==> src/rtl/i2c_xfer_pkg.sv <==
// Shared encodings for the I2C byte sequencer.
// Command opcodes, FSM states and bit-phase numbering.
package i2c_xfer_pkg;

  localparam logic [1:0] CMD_START = 2'd0;
  localparam logic [1:0] CMD_WRITE = 2'd1;
  localparam logic [1:0] CMD_READ  = 2'd2;
  localparam logic [1:0] CMD_STOP  = 2'd3;

  localparam logic [1:0] P0 = 2'd0;
  localparam logic [1:0] P1 = 2'd1;
  localparam logic [1:0] P2 = 2'd2;
  localparam logic [1:0] P3 = 2'd3;

  typedef enum logic [2:0] {
    S_IDLE,
    S_HOLD,
    S_START,
    S_BIT,
    S_ACK,
    S_STOP
  } state_t;

endpackage

==> src/rtl/i2c_xfer_tick.sv <==
// Quarter-bit prescaler and phase counter.
// Holds its count while a stretching slave keeps SCL low.
module i2c_xfer_tick
  import i2c_xfer_pkg::*;
#(
  parameter int DIV_W = 16
) (
  input  logic             clk,
  input  logic             rst,
  input  logic             run,
  input  logic             hold,
  input  logic [DIV_W-1:0] clkdiv,
  output logic             phaseEnd,
  output logic [1:0]       phase
);

  logic [DIV_W-1:0] cnt;

  assign phaseEnd = run && !hold && (cnt == '0);

  // divisor is only sampled at a phase start
  always_ff @(posedge clk) begin
    if (rst) begin
      cnt   <= '0;
      phase <= P0;
    end else if (!run) begin
      cnt   <= clkdiv;
      phase <= P0;
    end else if (phaseEnd) begin
      cnt   <= clkdiv;
      phase <= phase + 2'd1;
    end else if (!hold) begin
      cnt <= cnt - 1'b1;
    end
  end

endmodule

==> src/rtl/i2c_xfer_ctrl.sv <==
// Byte-level I2C master sequencer.
// Turns START/WRITE/READ/STOP commands into SCL/SDA pulls.
module i2c_xfer_ctrl
  import i2c_xfer_pkg::*;
#(
  parameter int DIV_W = 16
) (
  input  logic             clk,
  input  logic             rst,
  input  logic             enable,
  input  logic [DIV_W-1:0] clkdiv,
  input  logic             cmd_valid,
  output logic             cmd_ready,
  input  logic [1:0]       cmd_op,
  input  logic [7:0]       cmd_data,
  input  logic             cmd_ack,
  output logic             rd_valid,
  output logic [7:0]       rd_data,
  input  logic             scl_i,
  input  logic             sda_i,
  output logic             scl_oe,
  output logic             sda_oe,
  output logic             setDone,
  output logic             setNoAck,
  output logic             setArbFail,
  output logic             active
);

  state_t     state;
  state_t     stateNxt;
  logic [1:0] opReg;
  logic       ackReg;
  logic [7:0] shift;
  logic [2:0] bitCnt;
  logic       sampleBit;
  logic       accept;
  logic       run;
  logic       hold;
  logic       phaseEnd;
  logic [1:0] phase;
  logic       isWrite;
  logic       lowPhase;
  logic       sclOe;
  logic       sdaOe;
  logic       done;
  logic       noAck;
  logic       arbFail;
  logic       rdValid;

  assign accept = !rst && enable && cmd_valid
                  && (state == S_IDLE || state == S_HOLD);
  assign run = (state == S_START) || (state == S_BIT)
               || (state == S_ACK) || (state == S_STOP);
  assign hold = !sclOe && !scl_i;
  assign isWrite = (opReg == CMD_WRITE);
  assign lowPhase = (phase == P0) || (phase == P3);

  i2c_xfer_tick #(
    .DIV_W(DIV_W)
  ) u_tick (
    .clk     (clk),
    .rst     (rst),
    .run     (run),
    .hold    (hold),
    .clkdiv  (clkdiv),
    .phaseEnd(phaseEnd),
    .phase   (phase)
  );

  always_comb begin
    stateNxt = state;
    sclOe    = 1'b0;
    sdaOe    = 1'b0;
    done     = 1'b0;
    noAck    = 1'b0;
    arbFail  = 1'b0;
    rdValid  = 1'b0;
    unique case (state)
      S_IDLE: begin
        // data/stop with no bus owned are simply swallowed
        if (accept && cmd_op == CMD_START) stateNxt = S_START;
      end
      S_HOLD: begin
        sclOe = 1'b1;
        if (accept) begin
          unique case (cmd_op)
            CMD_START: stateNxt = S_START;
            CMD_STOP:  stateNxt = S_STOP;
            default:   stateNxt = S_BIT;
          endcase
        end
      end
      S_START: begin
        sclOe = lowPhase;
        sdaOe = (phase == P2) || (phase == P3);
        if (phaseEnd && phase == P1 && !sda_i) begin
          arbFail  = 1'b1;
          stateNxt = S_IDLE;
        end else if (phaseEnd && phase == P3) begin
          done     = 1'b1;
          stateNxt = S_HOLD;
        end
      end
      S_BIT: begin
        sclOe = lowPhase;
        sdaOe = isWrite && !shift[7];
        if (phaseEnd && phase == P2 && isWrite
            && shift[7] && !sda_i) begin
          arbFail  = 1'b1;
          stateNxt = S_IDLE;
        end else if (phaseEnd && phase == P3
                     && bitCnt == 3'd7) begin
          stateNxt = S_ACK;
        end
      end
      S_ACK: begin
        sclOe = lowPhase;
        sdaOe = !isWrite && !ackReg;
        if (phaseEnd && phase == P3) begin
          done     = 1'b1;
          noAck    = isWrite && sampleBit;
          rdValid  = !isWrite;
          stateNxt = S_HOLD;
        end
      end
      S_STOP: begin
        sclOe = (phase == P0);
        sdaOe = (phase == P0) || (phase == P1);
        if (phaseEnd && phase == P3) begin
          done     = 1'b1;
          stateNxt = S_IDLE;
        end
      end
      default: stateNxt = S_IDLE;
    endcase
  end

  always_ff @(posedge clk) begin
    if (rst) begin
      state     <= S_IDLE;
      opReg     <= CMD_START;
      ackReg    <= 1'b0;
      shift     <= 8'h00;
      bitCnt    <= 3'd0;
      sampleBit <= 1'b0;
      rd_data   <= 8'h00;
    end else begin
      state <= stateNxt;
      if (accept) begin
        opReg  <= cmd_op;
        ackReg <= cmd_ack;
        shift  <= cmd_data;
        bitCnt <= 3'd0;
      end else if (phaseEnd) begin
        if (phase == P2) sampleBit <= sda_i;
        // shifting after SCL falls keeps SDA stable while high
        if (phase == P3 && state == S_BIT) begin
          shift  <= {shift[6:0], sampleBit};
          bitCnt <= bitCnt + 3'd1;
          if (bitCnt == 3'd7 && !isWrite)
            rd_data <= {shift[6:0], sampleBit};
        end
      end
    end
  end

  assign cmd_ready  = accept;
  assign scl_oe     = sclOe;
  assign sda_oe     = sdaOe;
  assign setDone    = done && !rst;
  assign setNoAck   = noAck && !rst;
  assign setArbFail = arbFail && !rst;
  assign rd_valid   = rdValid && !rst;
  assign active     = (state != S_IDLE);

endmodule

==> config.mk <==
export PLATFORM = asap7
export DESIGN_NAME = i2c_xfer_ctrl
export DESIGN_NICKNAME = d
export VERILOG_FILES = /design/src/rtl/i2c_xfer_pkg.sv /design/src/rtl/i2c_xfer_tick.sv /design/src/rtl/i2c_xfer_ctrl.sv
export SDC_FILE = /design/constraint.sdc
export NUM_CORES = 1
export LEC_CHECK = 0
export BUFFER_PORTS_ARGS = -buffer_cell BUFx2_ASAP7_75t_R
export CAP_MARGIN = 10
export CORE_MARGIN = 3
export CORE_UTILIZATION = 35
export CORNER = WC
export CTS_CLUSTER_SIZE = 16
export DETAILED_ROUTE_END_ITERATION = 8
export GPL_ROUTABILITY_DRIVEN = 0
export MAX_ROUTING_LAYER = M5
export PLACE_DENSITY = 0.65
export SKIP_LAST_GASP = 1
export SLEW_MARGIN = 20
export SYNTH_ARGS = -nofsm -noshare
export SYNTH_HDL_FRONTEND = slang
export SYNTH_SLANG_ARGS = --single-unit
==> constraint.sdc <==
# times in ps, capacitances in fF
create_clock -name clk -period 737 [get_ports clk]
set_input_delay 73.7 -clock clk [delete_from_list [all_inputs] [get_ports clk]]
set_output_delay 73.7 -clock clk [all_outputs]
set_load 2 [all_outputs]
==> results.txt, run 1 <==
Leading cell type in the layout, fill and taps excluded -> BUFx2
Worst hold-check path type -> input port to register
Antenna Violating Nets Remaining -> 0
# rows -> 40
Worst Hold Depth -> 2
Leading cell types in the layout, fill and taps excluded -> BUFx2, DFFHQNx1, INVx1, AND2x2, NAND2x1
Worst Setup End Kind -> output pin
Worst Max-Slew Pin Slew -> 212 ps
Drt drc -> 0
Placed cell area -> 45.9 um2
Syn_area_per_cell -> 0.121 um2
GR peak layer -> M2
Core area -> 121 um2
Critical Path RT -> 663 ps
Setup Viol. Count Final -> 0
Final setup TNS -> 0 ps
Share of layout cells above drive strength 1 -> 0.376
Final Instance Area -> 47.1 um2
Net Sw Power -> 0.114 mW
Largest net degree at the start of global routing -> 29
Syn-to-layout area delta -> 6.67%
Total track usage -> 0.0522
Max_cap viols -> 0
H-tree levels -> 2
Sequential power share -> 0.314
Mapped Cells -> 364
Asr flop ratio synth -> 0
Tmin final -> 681 ps
Syn nets -> 397
Routed wire length -> 1010 um
Post-DR vias/cell -> 7.17
Starting Density -> 0.366
Vias -> 3,284
M2 wire length -> 406 um
Global Route M2 Usage -> 0.0922
Ant. Diodes -> 0
DRT iter0 DRCs -> 133
Clk pwr share -> 0.152
IO Pins -> 49
CTS root buf -> BUFx4
Hold buffer count at CTS -> 0
Pint -> 0.171 mW
Reg-to-Reg Start -> u_tick.cnt[0]
Register-to-Register Path Depth -> 6
Clock transition at the registers of the reported paths -> 39 ps
Net Sw Frac -> 0.399
Clock Path Buffers -> 2
PostCTS Resize Cnt -> 0
Full die area -> 297 um2
WL per Instance -> 2.19 um
Arrival time worst endpoint -> 608 ps
Crit path kind -> register to output pin
Port buffer count -> 48
Min Hold Slack -> 15.2 ps
Hold Path Origin -> cmd_data[3]
P_leak -> 565 nW
Finished Core Util -> 0.390
Total grt overflow -> 0
Die span in y -> 17.2 um
Die X -> 17.2 um
M4 Resource Use GR -> 0.0157
HPWL after detailed placement -> 774 um
First-pass GRT wire length -> 1570 um
Pwr dens -> 6050 mW/mm2
# Post-CTS Setup Buffers -> 0
Critical path peak fanout -> 14
R2R setup slack -> 125 ps
Max IR drop VDD -> 0.00278 V
Slew Limit Fails -> 0
Vias in the first global route -> 2,953
Fin. Hold Viols -> 0
Post-place setup slack -> 132 ps
Combinational Power Share -> 0.533
M3 GRT Util -> 0.0716
Nets -> 411
M3 WL post-DR -> 440 um
Number of synthesis warnings -> 1
Drt first pass iters -> 4
CTS tree -> done
Yosys reg bits -> 44
Register area share after synthesis -> 0.291
Synth cell types -> 39
Fin worst setup slack -> 55.6 ps
Skew final -> 5.28 ps
CP startpoint kind -> register
Worst-Skew Late Latency -> 84 ps
Post-Synthesis Cell Area -> 44.1 um2
Worst slew margin -> 0.336
R2R Path End -> u_tick.cnt[9]
# fillers -> 598
Top_reg_cell synth -> DFFHQNx1
Clock sinks -> 44
CTS Buf Count -> 5
Maximum clock frequency -> 1470 MHz
Run status -> completed
DR WL M4 -> 107 um
RSZ-0062 raised after global routing -> no
Fin crit share -> 0.925
Worst hold endpoint -> shift[3]
==> worst max-delay path, stage by stage (launching register included) <==
cell      delay (ps)
DFFHQNx1         108
AND3x1            95
AND4x1           113
NAND2x1           81
OR4x1             75
INVx1             16
BUFx2             32
==> per-stage QoR <==
| stage | total power, mW | cells |
|---|---|---|
| 4_1_cts | 0.285 | 458 |
| 5_1_grt | 0.296 | 458 |
| 3_3_place_gp | 0.242 | 451 |
| 3_5_place_dp | 0.243 | 451 |
| 2_1_floorplan | 0.231 | 364 |
| 6_report | 0.285 | 458 |
==> layout make-up <==
cell class                      instances  area (um2)  share of cell area
Multi-Input combinational cell        231        24.9               0.529
Sequential cell                        44        12.8               0.272
Timing Repair Buffer                   56        4.08              0.0867
Tap cell                               80        2.33              0.0495
Inverter                               40        1.78              0.0378
Clock buffer                            7        1.15              0.0245
==> registers in the layout (all words and copies together), names as in the netlist <==
signal        cells
u_tick.cnt       16
rd_data           8
opReg             2
state             3
shift             8
sampleBit         1
u_tick.phase      2
bitCnt            3
ackReg            1
==> per-layer routing <==
layer,share of wire,vias up
M3,0.44,196
M1,-,1304
M6,0,0
M5,0.051,0
M7,0,-
M4,0.11,40
M2,0.40,1744
==> power groups by stage <==
stage	Sequential, mW	Combinational (mW)	Clock, mW
2_1_floorplan	0.0899	0.142	0
3_3_place_gp	0.0916	0.151	0
3_5_place_dp	0.0916	0.152	0
4_1_cts	0.0893	0.152	0.0439
5_1_grt	0.0903	0.160	0.0457
6_report	0.0896	0.152	0.0434
==> logic make-up after synthesis <==
kind of cell	synth area share
AND/OR/NAND/NOR	0.299
buffers and inverters	0.145
AO/OA/AOI/OAI	0.243
flip-flops	0.291
XOR/XNOR	0.0221
==> worst max path at each step <==
stage                  startpoint             to
floorplan                state[2]        setDone
global placement    u_tick.cnt[0]  u_tick.cnt[9]
detailed placement  u_tick.cnt[0]  u_tick.cnt[9]
CTS                 u_tick.cnt[0]     setArbFail
global route        u_tick.cnt[0]     setArbFail
finish              u_tick.cnt[0]     setArbFail
==> cell usage after synthesis, types with 2 or more instances <==
| library cell | instances | area (um2) |
|---|---|---|
| XNOR2x2 | 4 | 0.642 |
| OR3x1 | 23 | 2.01 |
| INVx2 | 2 | 0.117 |
| AND4x1 | 14 | 1.43 |
| NOR2x2 | 2 | 0.292 |
| AOI211x1 | 9 | 1.57 |
| AND2x2 | 27 | 2.36 |
| NAND2x1 | 24 | 2.10 |
| INVx1 | 38 | 1.66 |
| NOR2x1 | 4 | 0.350 |
| AND3x2 | 2 | 0.204 |
| AND5x1 | 6 | 0.700 |
| DFFHQNx1 | 44 | 12.8 |
| OA31x2 | 2 | 0.437 |
| OAI21x1 | 4 | 0.467 |
| AND3x4 | 2 | 0.408 |
| BUFx3 | 6 | 0.525 |
| BUFx2 | 31 | 2.26 |
| AOI21x1 | 8 | 0.933 |
| AO32x1 | 13 | 1.52 |
| OA22x2 | 2 | 0.292 |
| OA211x2 | 21 | 2.45 |
| BUFx6f | 10 | 1.46 |
| OR4x1 | 8 | 0.816 |
| OA21x2 | 8 | 0.816 |
| OR5x1 | 3 | 0.350 |
| AO21x1 | 17 | 1.49 |
| AND3x1 | 19 | 1.66 |
Power figures use the tool's default switching activity.
==> run 2: changes to the inputs <==
- GPL_TIMING_DRIVEN: default -> 0
==> run 2 against run 1 <==
Non-clock buffer count increased by 41. Critical path depth up 4. Global-route usage is 0.31 points higher. First-iteration DRC count fell by 30%. Sequential share of layout area shrank 2.1 points. Clock power fell by 3%. Fmax rose by 0.91%. Die area unchanged. Register-to-register slack gained 99 ps. Cell count increased by 9.2%. Largest cell class unchanged.
==> results.txt, run 2 (synthesized netlist as in run 1, its figures left out) <==
Worst slew margin -> 0.692 (+0.356)
Port buffer count -> 48 (unchanged)
Drt drc -> 0 (unchanged)
R2R setup slack -> 224 ps (+99 ps)
Post-DR vias/cell -> 6.81 (-5.0%)
HPWL after detailed placement -> 840 um (+8.5%)
First-pass GRT wire length -> 1640 um (+4.3%)
Largest net degree at the start of global routing -> 16 (-45%)
WL per Instance -> 2.15 um (-2.1%)
Fin worst setup slack -> 61.7 ps (+6.17 ps)
Hold Path Origin -> cmd_ack
RSZ-0062 raised after global routing -> no
Worst Max-Slew Pin Slew -> 98.5 ps (-114 ps)
Drt first pass iters -> 4 (unchanged)
Leading cell types in the layout, fill and taps excluded -> BUFx2, DFFHQNx1, INVx1, AND2x2, NAND2x1
Final non-filler cell total -> 500 (+9.2%)
# rows -> 40 (unchanged)
IO Pins -> 49 (unchanged)
Pint -> 0.177 mW (+3.8%)
Vias -> 3,407 (+3.7%)
Ant. Diodes -> 0 (unchanged)
Max_cap viols -> 0 (unchanged)
Full die area -> 297 um2 (unchanged)
CTS tree -> done
Overall power -> 0.298 mW (+4.7%)
Skew final -> 7.69 ps (+2.41 ps)
Placed cell count -> 492 (+9.1%)
Reg-to-Reg Start -> u_tick.cnt[0]
Final setup TNS -> 0 ps (unchanged)
Clk pwr share -> 0.141 (-0.011)
Worst hold-check path type -> input port to register
Tmin final -> 675 ps (-6.17 ps)
Max IR drop VDD -> 0.00235 V (-16%)
Net Sw Power -> 0.120 mW (+6.0%)
Post-place setup slack -> 167 ps (+34.6 ps)
Finished Core Util -> 0.423 (+0.0333)
Die span in y -> 17.2 um (unchanged)
H-tree levels -> 2 (unchanged)
Total grt overflow -> 0 (unchanged)
Max reg flops -> 16 (unchanged)
Worst Hold Depth -> 2 (unchanged)
Vias in the first global route -> 3,128 (+5.9%)
CP startpoint kind -> register
Leading cell type in the layout, fill and taps excluded -> BUFx2
Net Sw Frac -> 0.404 (+0.00472)
Run status -> completed
Share of layout cells above drive strength 1 -> 0.438 (+0.0624)
Antenna Violating Nets Remaining -> 0 (unchanged)
CTS Buf Count -> 5 (unchanged)
R2R Path End -> shift[1]
Worst-Skew Late Latency -> 86 ps (+2 ps)
Syn-to-layout area delta -> 15.8%
Combinational Power Share -> 0.561 (+0.028)
Die X -> 17.2 um (unchanged)
Hold buffer count at CTS -> 0 (unchanged)
Critical Path RT -> 663 ps (about the same)
Fin. Hold Viols -> 0 (unchanged)
P_leak -> 688 nW (+22%)
DR WL M4 -> 97 um (-9.3%)
Clock transition at the registers of the reported paths -> 43 ps (+3 ps)
Top Registers -> u_tick.cnt x16, rd_data x8, shift x8
Arrival time worst endpoint -> 602 ps (-6 ps)
Setup Viol. Count Final -> 0 (unchanged)
Nets -> 452 (+10%)
Clock Path Buffers -> 2 (unchanged)
Clock sinks -> 44 (unchanged)
M3 WL post-DR -> 476 um (+8.2%)
Total track usage -> 0.0553 (+0.00314)
Min Hold Slack -> 15.6 ps (+0.405 ps)
Core area -> 121 um2 (unchanged)
Critical path peak fanout -> 10 (-4)
# Post-CTS Setup Buffers -> 0 (unchanged)
Final Instance Area -> 51.1 um2 (+8.5%)
Placed cell area -> 50.0 um2 (+8.8%)
M2 wire length -> 439 um (+8.1%)
Maximum clock frequency -> 1480 MHz (+0.91%)
Starting Density -> 0.366 (unchanged)
Crit path kind -> register to output pin
Pwr dens -> 5830 mW/mm2 (-3.5%)
Worst hold endpoint -> ackReg
Fin crit share -> 0.916 (-0.00838)
Slew Limit Fails -> 0 (unchanged)
Sequential power share -> 0.299 (-0.015)
Worst Setup End Kind -> output pin
Routed wire length -> 1070 um (+6.9%)
PostCTS Resize Cnt -> 0 (unchanged)
Largest Register -> u_tick.cnt
CTS root buf -> BUFx4
DRT iter0 DRCs -> 93 (-30%)
Register-to-Register Path Depth -> 10 (+4)
==> run 2: cell count changes in the layout (fill, tap and decap cells not counted) <==
cell,delta
BUFx2,+23
BUFx6f,+10
BUFx3,+6
BUFx10,-1
BUFx12f,+1
BUFx5,+1
INVx3,+1
INVx6,+1
==> run 2: worst max-delay path: stages (launching register included) <==
cell	delay (ps)
DFFHQNx1	95
BUFx3	51
INVx2	24
OA21x2	44
AO21x1	36
BUFx2	48
BUFx3	51
AND2x2	43
OA211x2	55
BUFx2	31
BUFx2	34
==> run 2: layout make-up <==
| type | count | area [um2] |
|---|---|---|
| plain buffers | 49 | 4.62 |
| clock buffers | 6 | 0.948 |
| clock inverters | 2 | 0.190 |
| fillers | 653 | 69.6 |
| inverters | 40 | 1.78 |
| multi-input cells | 231 | 24.9 |
| flip-flops and latches | 44 | 12.8 |
| well taps | 80 | 2.33 |
| repair buffers | 48 | 3.50 |
==> run 2: worst max path at each step <==
stage | from | endpoint | slack, ps | depth (start not counted)
floorplan | state[2] | setDone | 229 | 9
global placement | state[2] | setDone | 167 | 10
detailed placement | state[2] | setDone | 167 | 10
CTS | state[2] | setDone | 65 | 10
global route | state[2] | setDone | 47 | 10
finish | state[2] | setDone | 62 | 10
==> run 2: per-layer routing <==
metal / GRT usage / part of all wire
M7: - / 0
M4: 0.0139 / 0.090
M3: 0.0775 / 0.44
M6: - / 0
M2: 0.0985 / 0.41
M5: 0.0173 / 0.056
==> run 2: power by group through the flow <==
stage	Combinational [mW]	Sequential [mW]	Clock [mW]
2_1_floorplan	0.142	0.0899	0
3_3_place_gp	0.165	0.0915	0
3_5_place_dp	0.167	0.0916	0
4_1_cts	0.167	0.0891	0.0427
5_1_grt	0.176	0.0901	0.0442
6_report	0.167	0.0891	0.0420
==> run 3: changes to the inputs <==
- ABC_AREA: default -> 1
==> run 3 against run 2 <==
Clock-buffer cell count down 1. Wire length down 14%. Fmax down 4.9%. Register-to-register slack worse by 39 ps. Hold slack worse by 1.1 ps. Cell count up 0.80%. Sequential cell count unchanged. Global-route usage down 0.77 points. Die area up 0.13%. Power down 47%.
==> results.txt, run 3 <==
Total grt overflow -> 0 (unchanged)
Max reg flops -> 16 (unchanged)
Worst slew margin -> 0.576 (-0.116)
Largest Register -> u_tick.cnt
Register area share after synthesis -> 0.290 (-0.000575)
Placed cell area -> 50.0 um2 (about the same)
Worst-Skew Late Latency -> 84 ps (-2 ps)
DRT iter0 DRCs -> 29 (-69%)
Leading cell types in the layout, fill and taps excluded -> BUFx2, NOR2x1, AO21x1, DFFHQNx1, INVx1
Syn nets -> 400 (+0.76%)
Top_reg_cell synth -> DFFHQNx1
Core area -> 121 um2 (unchanged)
Clock sinks -> 44 (unchanged)
CP startpoint kind -> register
P_leak -> 650 nW (-5.5%)
Largest net degree at the start of global routing -> 17 (+1)
Slew Limit Fails -> 0 (unchanged)
Port buffer count -> 47 (-2.1%)
Fin. Hold Viols -> 0 (unchanged)
Vias -> 3,063 (-10%)
Critical path peak fanout -> 8 (-2)
Post-place setup slack -> 110 ps (-56.3 ps)
Fin crit share -> 0.964 (+0.0477)
Asr flop ratio synth -> 0 (unchanged)
CTS root buf -> BUFx4
Synth top area cells -> DFFHQNx1, NOR2x1, AO21x1
CP Buf/Inv Count -> 3 (-3)
Max_cap viols -> 0 (unchanged)
Drt drc -> 0 (unchanged)
Antenna Violating Nets Remaining -> 0 (unchanged)
Worst Max-Slew Pin Slew -> 136 ps (+37.2 ps)
Area leader, netlist -> DFFHQNx1
HPWL after detailed placement -> 754 um (-10%)
CTS Buf Count -> 5 (unchanged)
H-tree levels -> 2 (unchanged)
Die X -> 17.2 um (about the same)
Full die area -> 297 um2 (+0.13%)
Synth top area share -> 0.290 (-0.000575)
Nets -> 456 (+0.88%)
Die span in y -> 17.2 um (about the same)
R2R setup slack -> 186 ps (-39 ps)
Routed wire length -> 925 um (-14%)
Most common library cells after synthesis -> NOR2x1, DFFHQNx1, AO21x1, INVx1, AOI21x1
Yosys reg bits -> 44 (unchanged)
RSZ-0062 raised after global routing -> no
Clock transition at the registers of the reported paths -> 47 ps (+5 ps)
Total track usage -> 0.0476 (-0.00768)
Critical Path Max Stage Delay -> 109 ps (+14 ps)
Pwr dens -> 3110 mW/mm2 (-47%)
Number of synthesis warnings -> 1 (unchanged)
Starting Density -> 0.366 (+0.000729)
Setup Viol. Count Final -> 0 (unchanged)
Critical Path RT -> 663 ps (about the same)
Vias in the first global route -> 2,892 (-7.5%)
Post-Synthesis Cell Area -> 44.2 um2 (+0.20%)
Syn_area_per_cell -> 0.121 um2 (-0.62%)
Clock Path Buffers -> 2 (unchanged)
Top Registers -> u_tick.cnt x16, rd_data x8, shift x8
Synth cell types -> 38 (-2.6%)
Maximum clock frequency -> 1410 MHz (-4.9%)
Crit-path cells -> NAND2x2 -> NOR2x1 -> NAND3x2 -> NOR3x2 -> NAND2x2 -> INVx1 -> NAND2x1 -> NOR2x1 -> OA211x2 -> BUFx2 -> BUFx2
Final setup TNS -> 0 ps (unchanged)
# fillers -> 669 (+2.5%)
Share of layout cells above drive strength 1 -> 0.356 (-0.0820)
Mapped Cells -> 367 (+0.82%)
CP top delay family -> simple AND/OR/NAND/NOR gates
IO Pins -> 49 (unchanged)
Worst hold-check path type -> input port to register
WL per Instance -> 1.84 um (-15%)
Worst Setup End Kind -> output pin
Arrival time worst endpoint -> 637 ps (+35 ps)
Drt first pass iters -> 3 (-1)
Leading cell type in the layout, fill and taps excluded -> BUFx2
Finished Core Util -> 0.423 (-0.000845)
Syn-to-layout area delta -> 15.3%
Skew final -> 6.53 ps (-1.16 ps)
Fin worst setup slack -> 26.6 ps (-35.2 ps)
Most frequent cell after synthesis -> NOR2x1
Max IR drop VDD -> 0.00126 V (-46%)
Post-DR vias/cell -> 6.08 (-11%)
Final Instance Area -> 51.0 um2 (-0.20%)
Crit path kind -> register to output pin
Slowest cell on the critical path -> DFFHQNx1
CTS tree -> done
Overall power -> 0.158 mW (-47%)
# rows -> 40 (unchanged)
Ant. Diodes -> 0 (unchanged)
Run status -> completed
First-pass GRT wire length -> 1440 um (-12%)
Tmin final -> 710 ps (+35.2 ps)
Register area -> 12.9 um2 (+0.23%)
Area of the multi-input gates -> 27.5 um2 (+11%)
[run 3: cell type report]
| cell class | count | share of cell area |
|---|---|---|
| buffer | 18 | 0.0374 |
| clock inverter | 3 | 0.00657 |
| clock buffer | 5 | 0.0100 |
| timing repair buffer | 49 | 0.0700 |
| sequential | 44 | 0.252 |
| multi-input combinational | 264 | 0.540 |
| tap | 80 | 0.0457 |
| inverter | 41 | 0.0383 |
[run 3: worst paths after layout]
check / cells past startpoint / end / startpoint
hold reg to reg: 1 / shift[7] / shift[7]
setup / recovery: 11 / setDone / u_tick.cnt[0]
hold / removal: 2 / ackReg / cmd_ack
setup reg to reg: 11 / u_tick.cnt[1] / u_tick.cnt[0]
[run 3: metal layers]
metal  part of all wire  wire length, um  GRT usage
M6                    0                0          -
M2                 0.42              389     0.0828
M3                 0.42              389     0.0620
M5                0.079               73     0.0204
M4                0.080               74     0.0151
M7                    0                0          -
[run 3: logic make-up after synthesis]
logic type,synth area share
and+or+nand+nor,0.332
AOI/OAI and AO/OA,0.240
buffers and inverters,0.0873
DFF,0.290
xor gates and xnor gates,0.0508
[run 3: timing repair]
item | 4_1_cts | 5_1_grt
setup buffers | 0 | 2
setup endpoints to repair | 0 | 1
hold buffers | 0 | 0
gates resized for setup | 0 | 2
[run 3: power breakdown]
| group | internal [mW] | leakage, nW | switching, mW |
|---|---|---|---|
| combinational | 0.0273 | 517 | 0.0297 |
| clock | 0.0121 | 14.3 | 0.0211 |
| sequential | 0.0625 | 119 | 0.00518 |
[run 3: metrics by stage]
stage / instances / hold WS, ps
2_1_floorplan: 367 / 84.4
3_3_place_gp: 494 / 93.4
3_5_place_dp: 494 / 94.6
4_1_cts: 502 / 13.4
5_1_grt: 504 / 11.0
6_report: 504 / 14.6
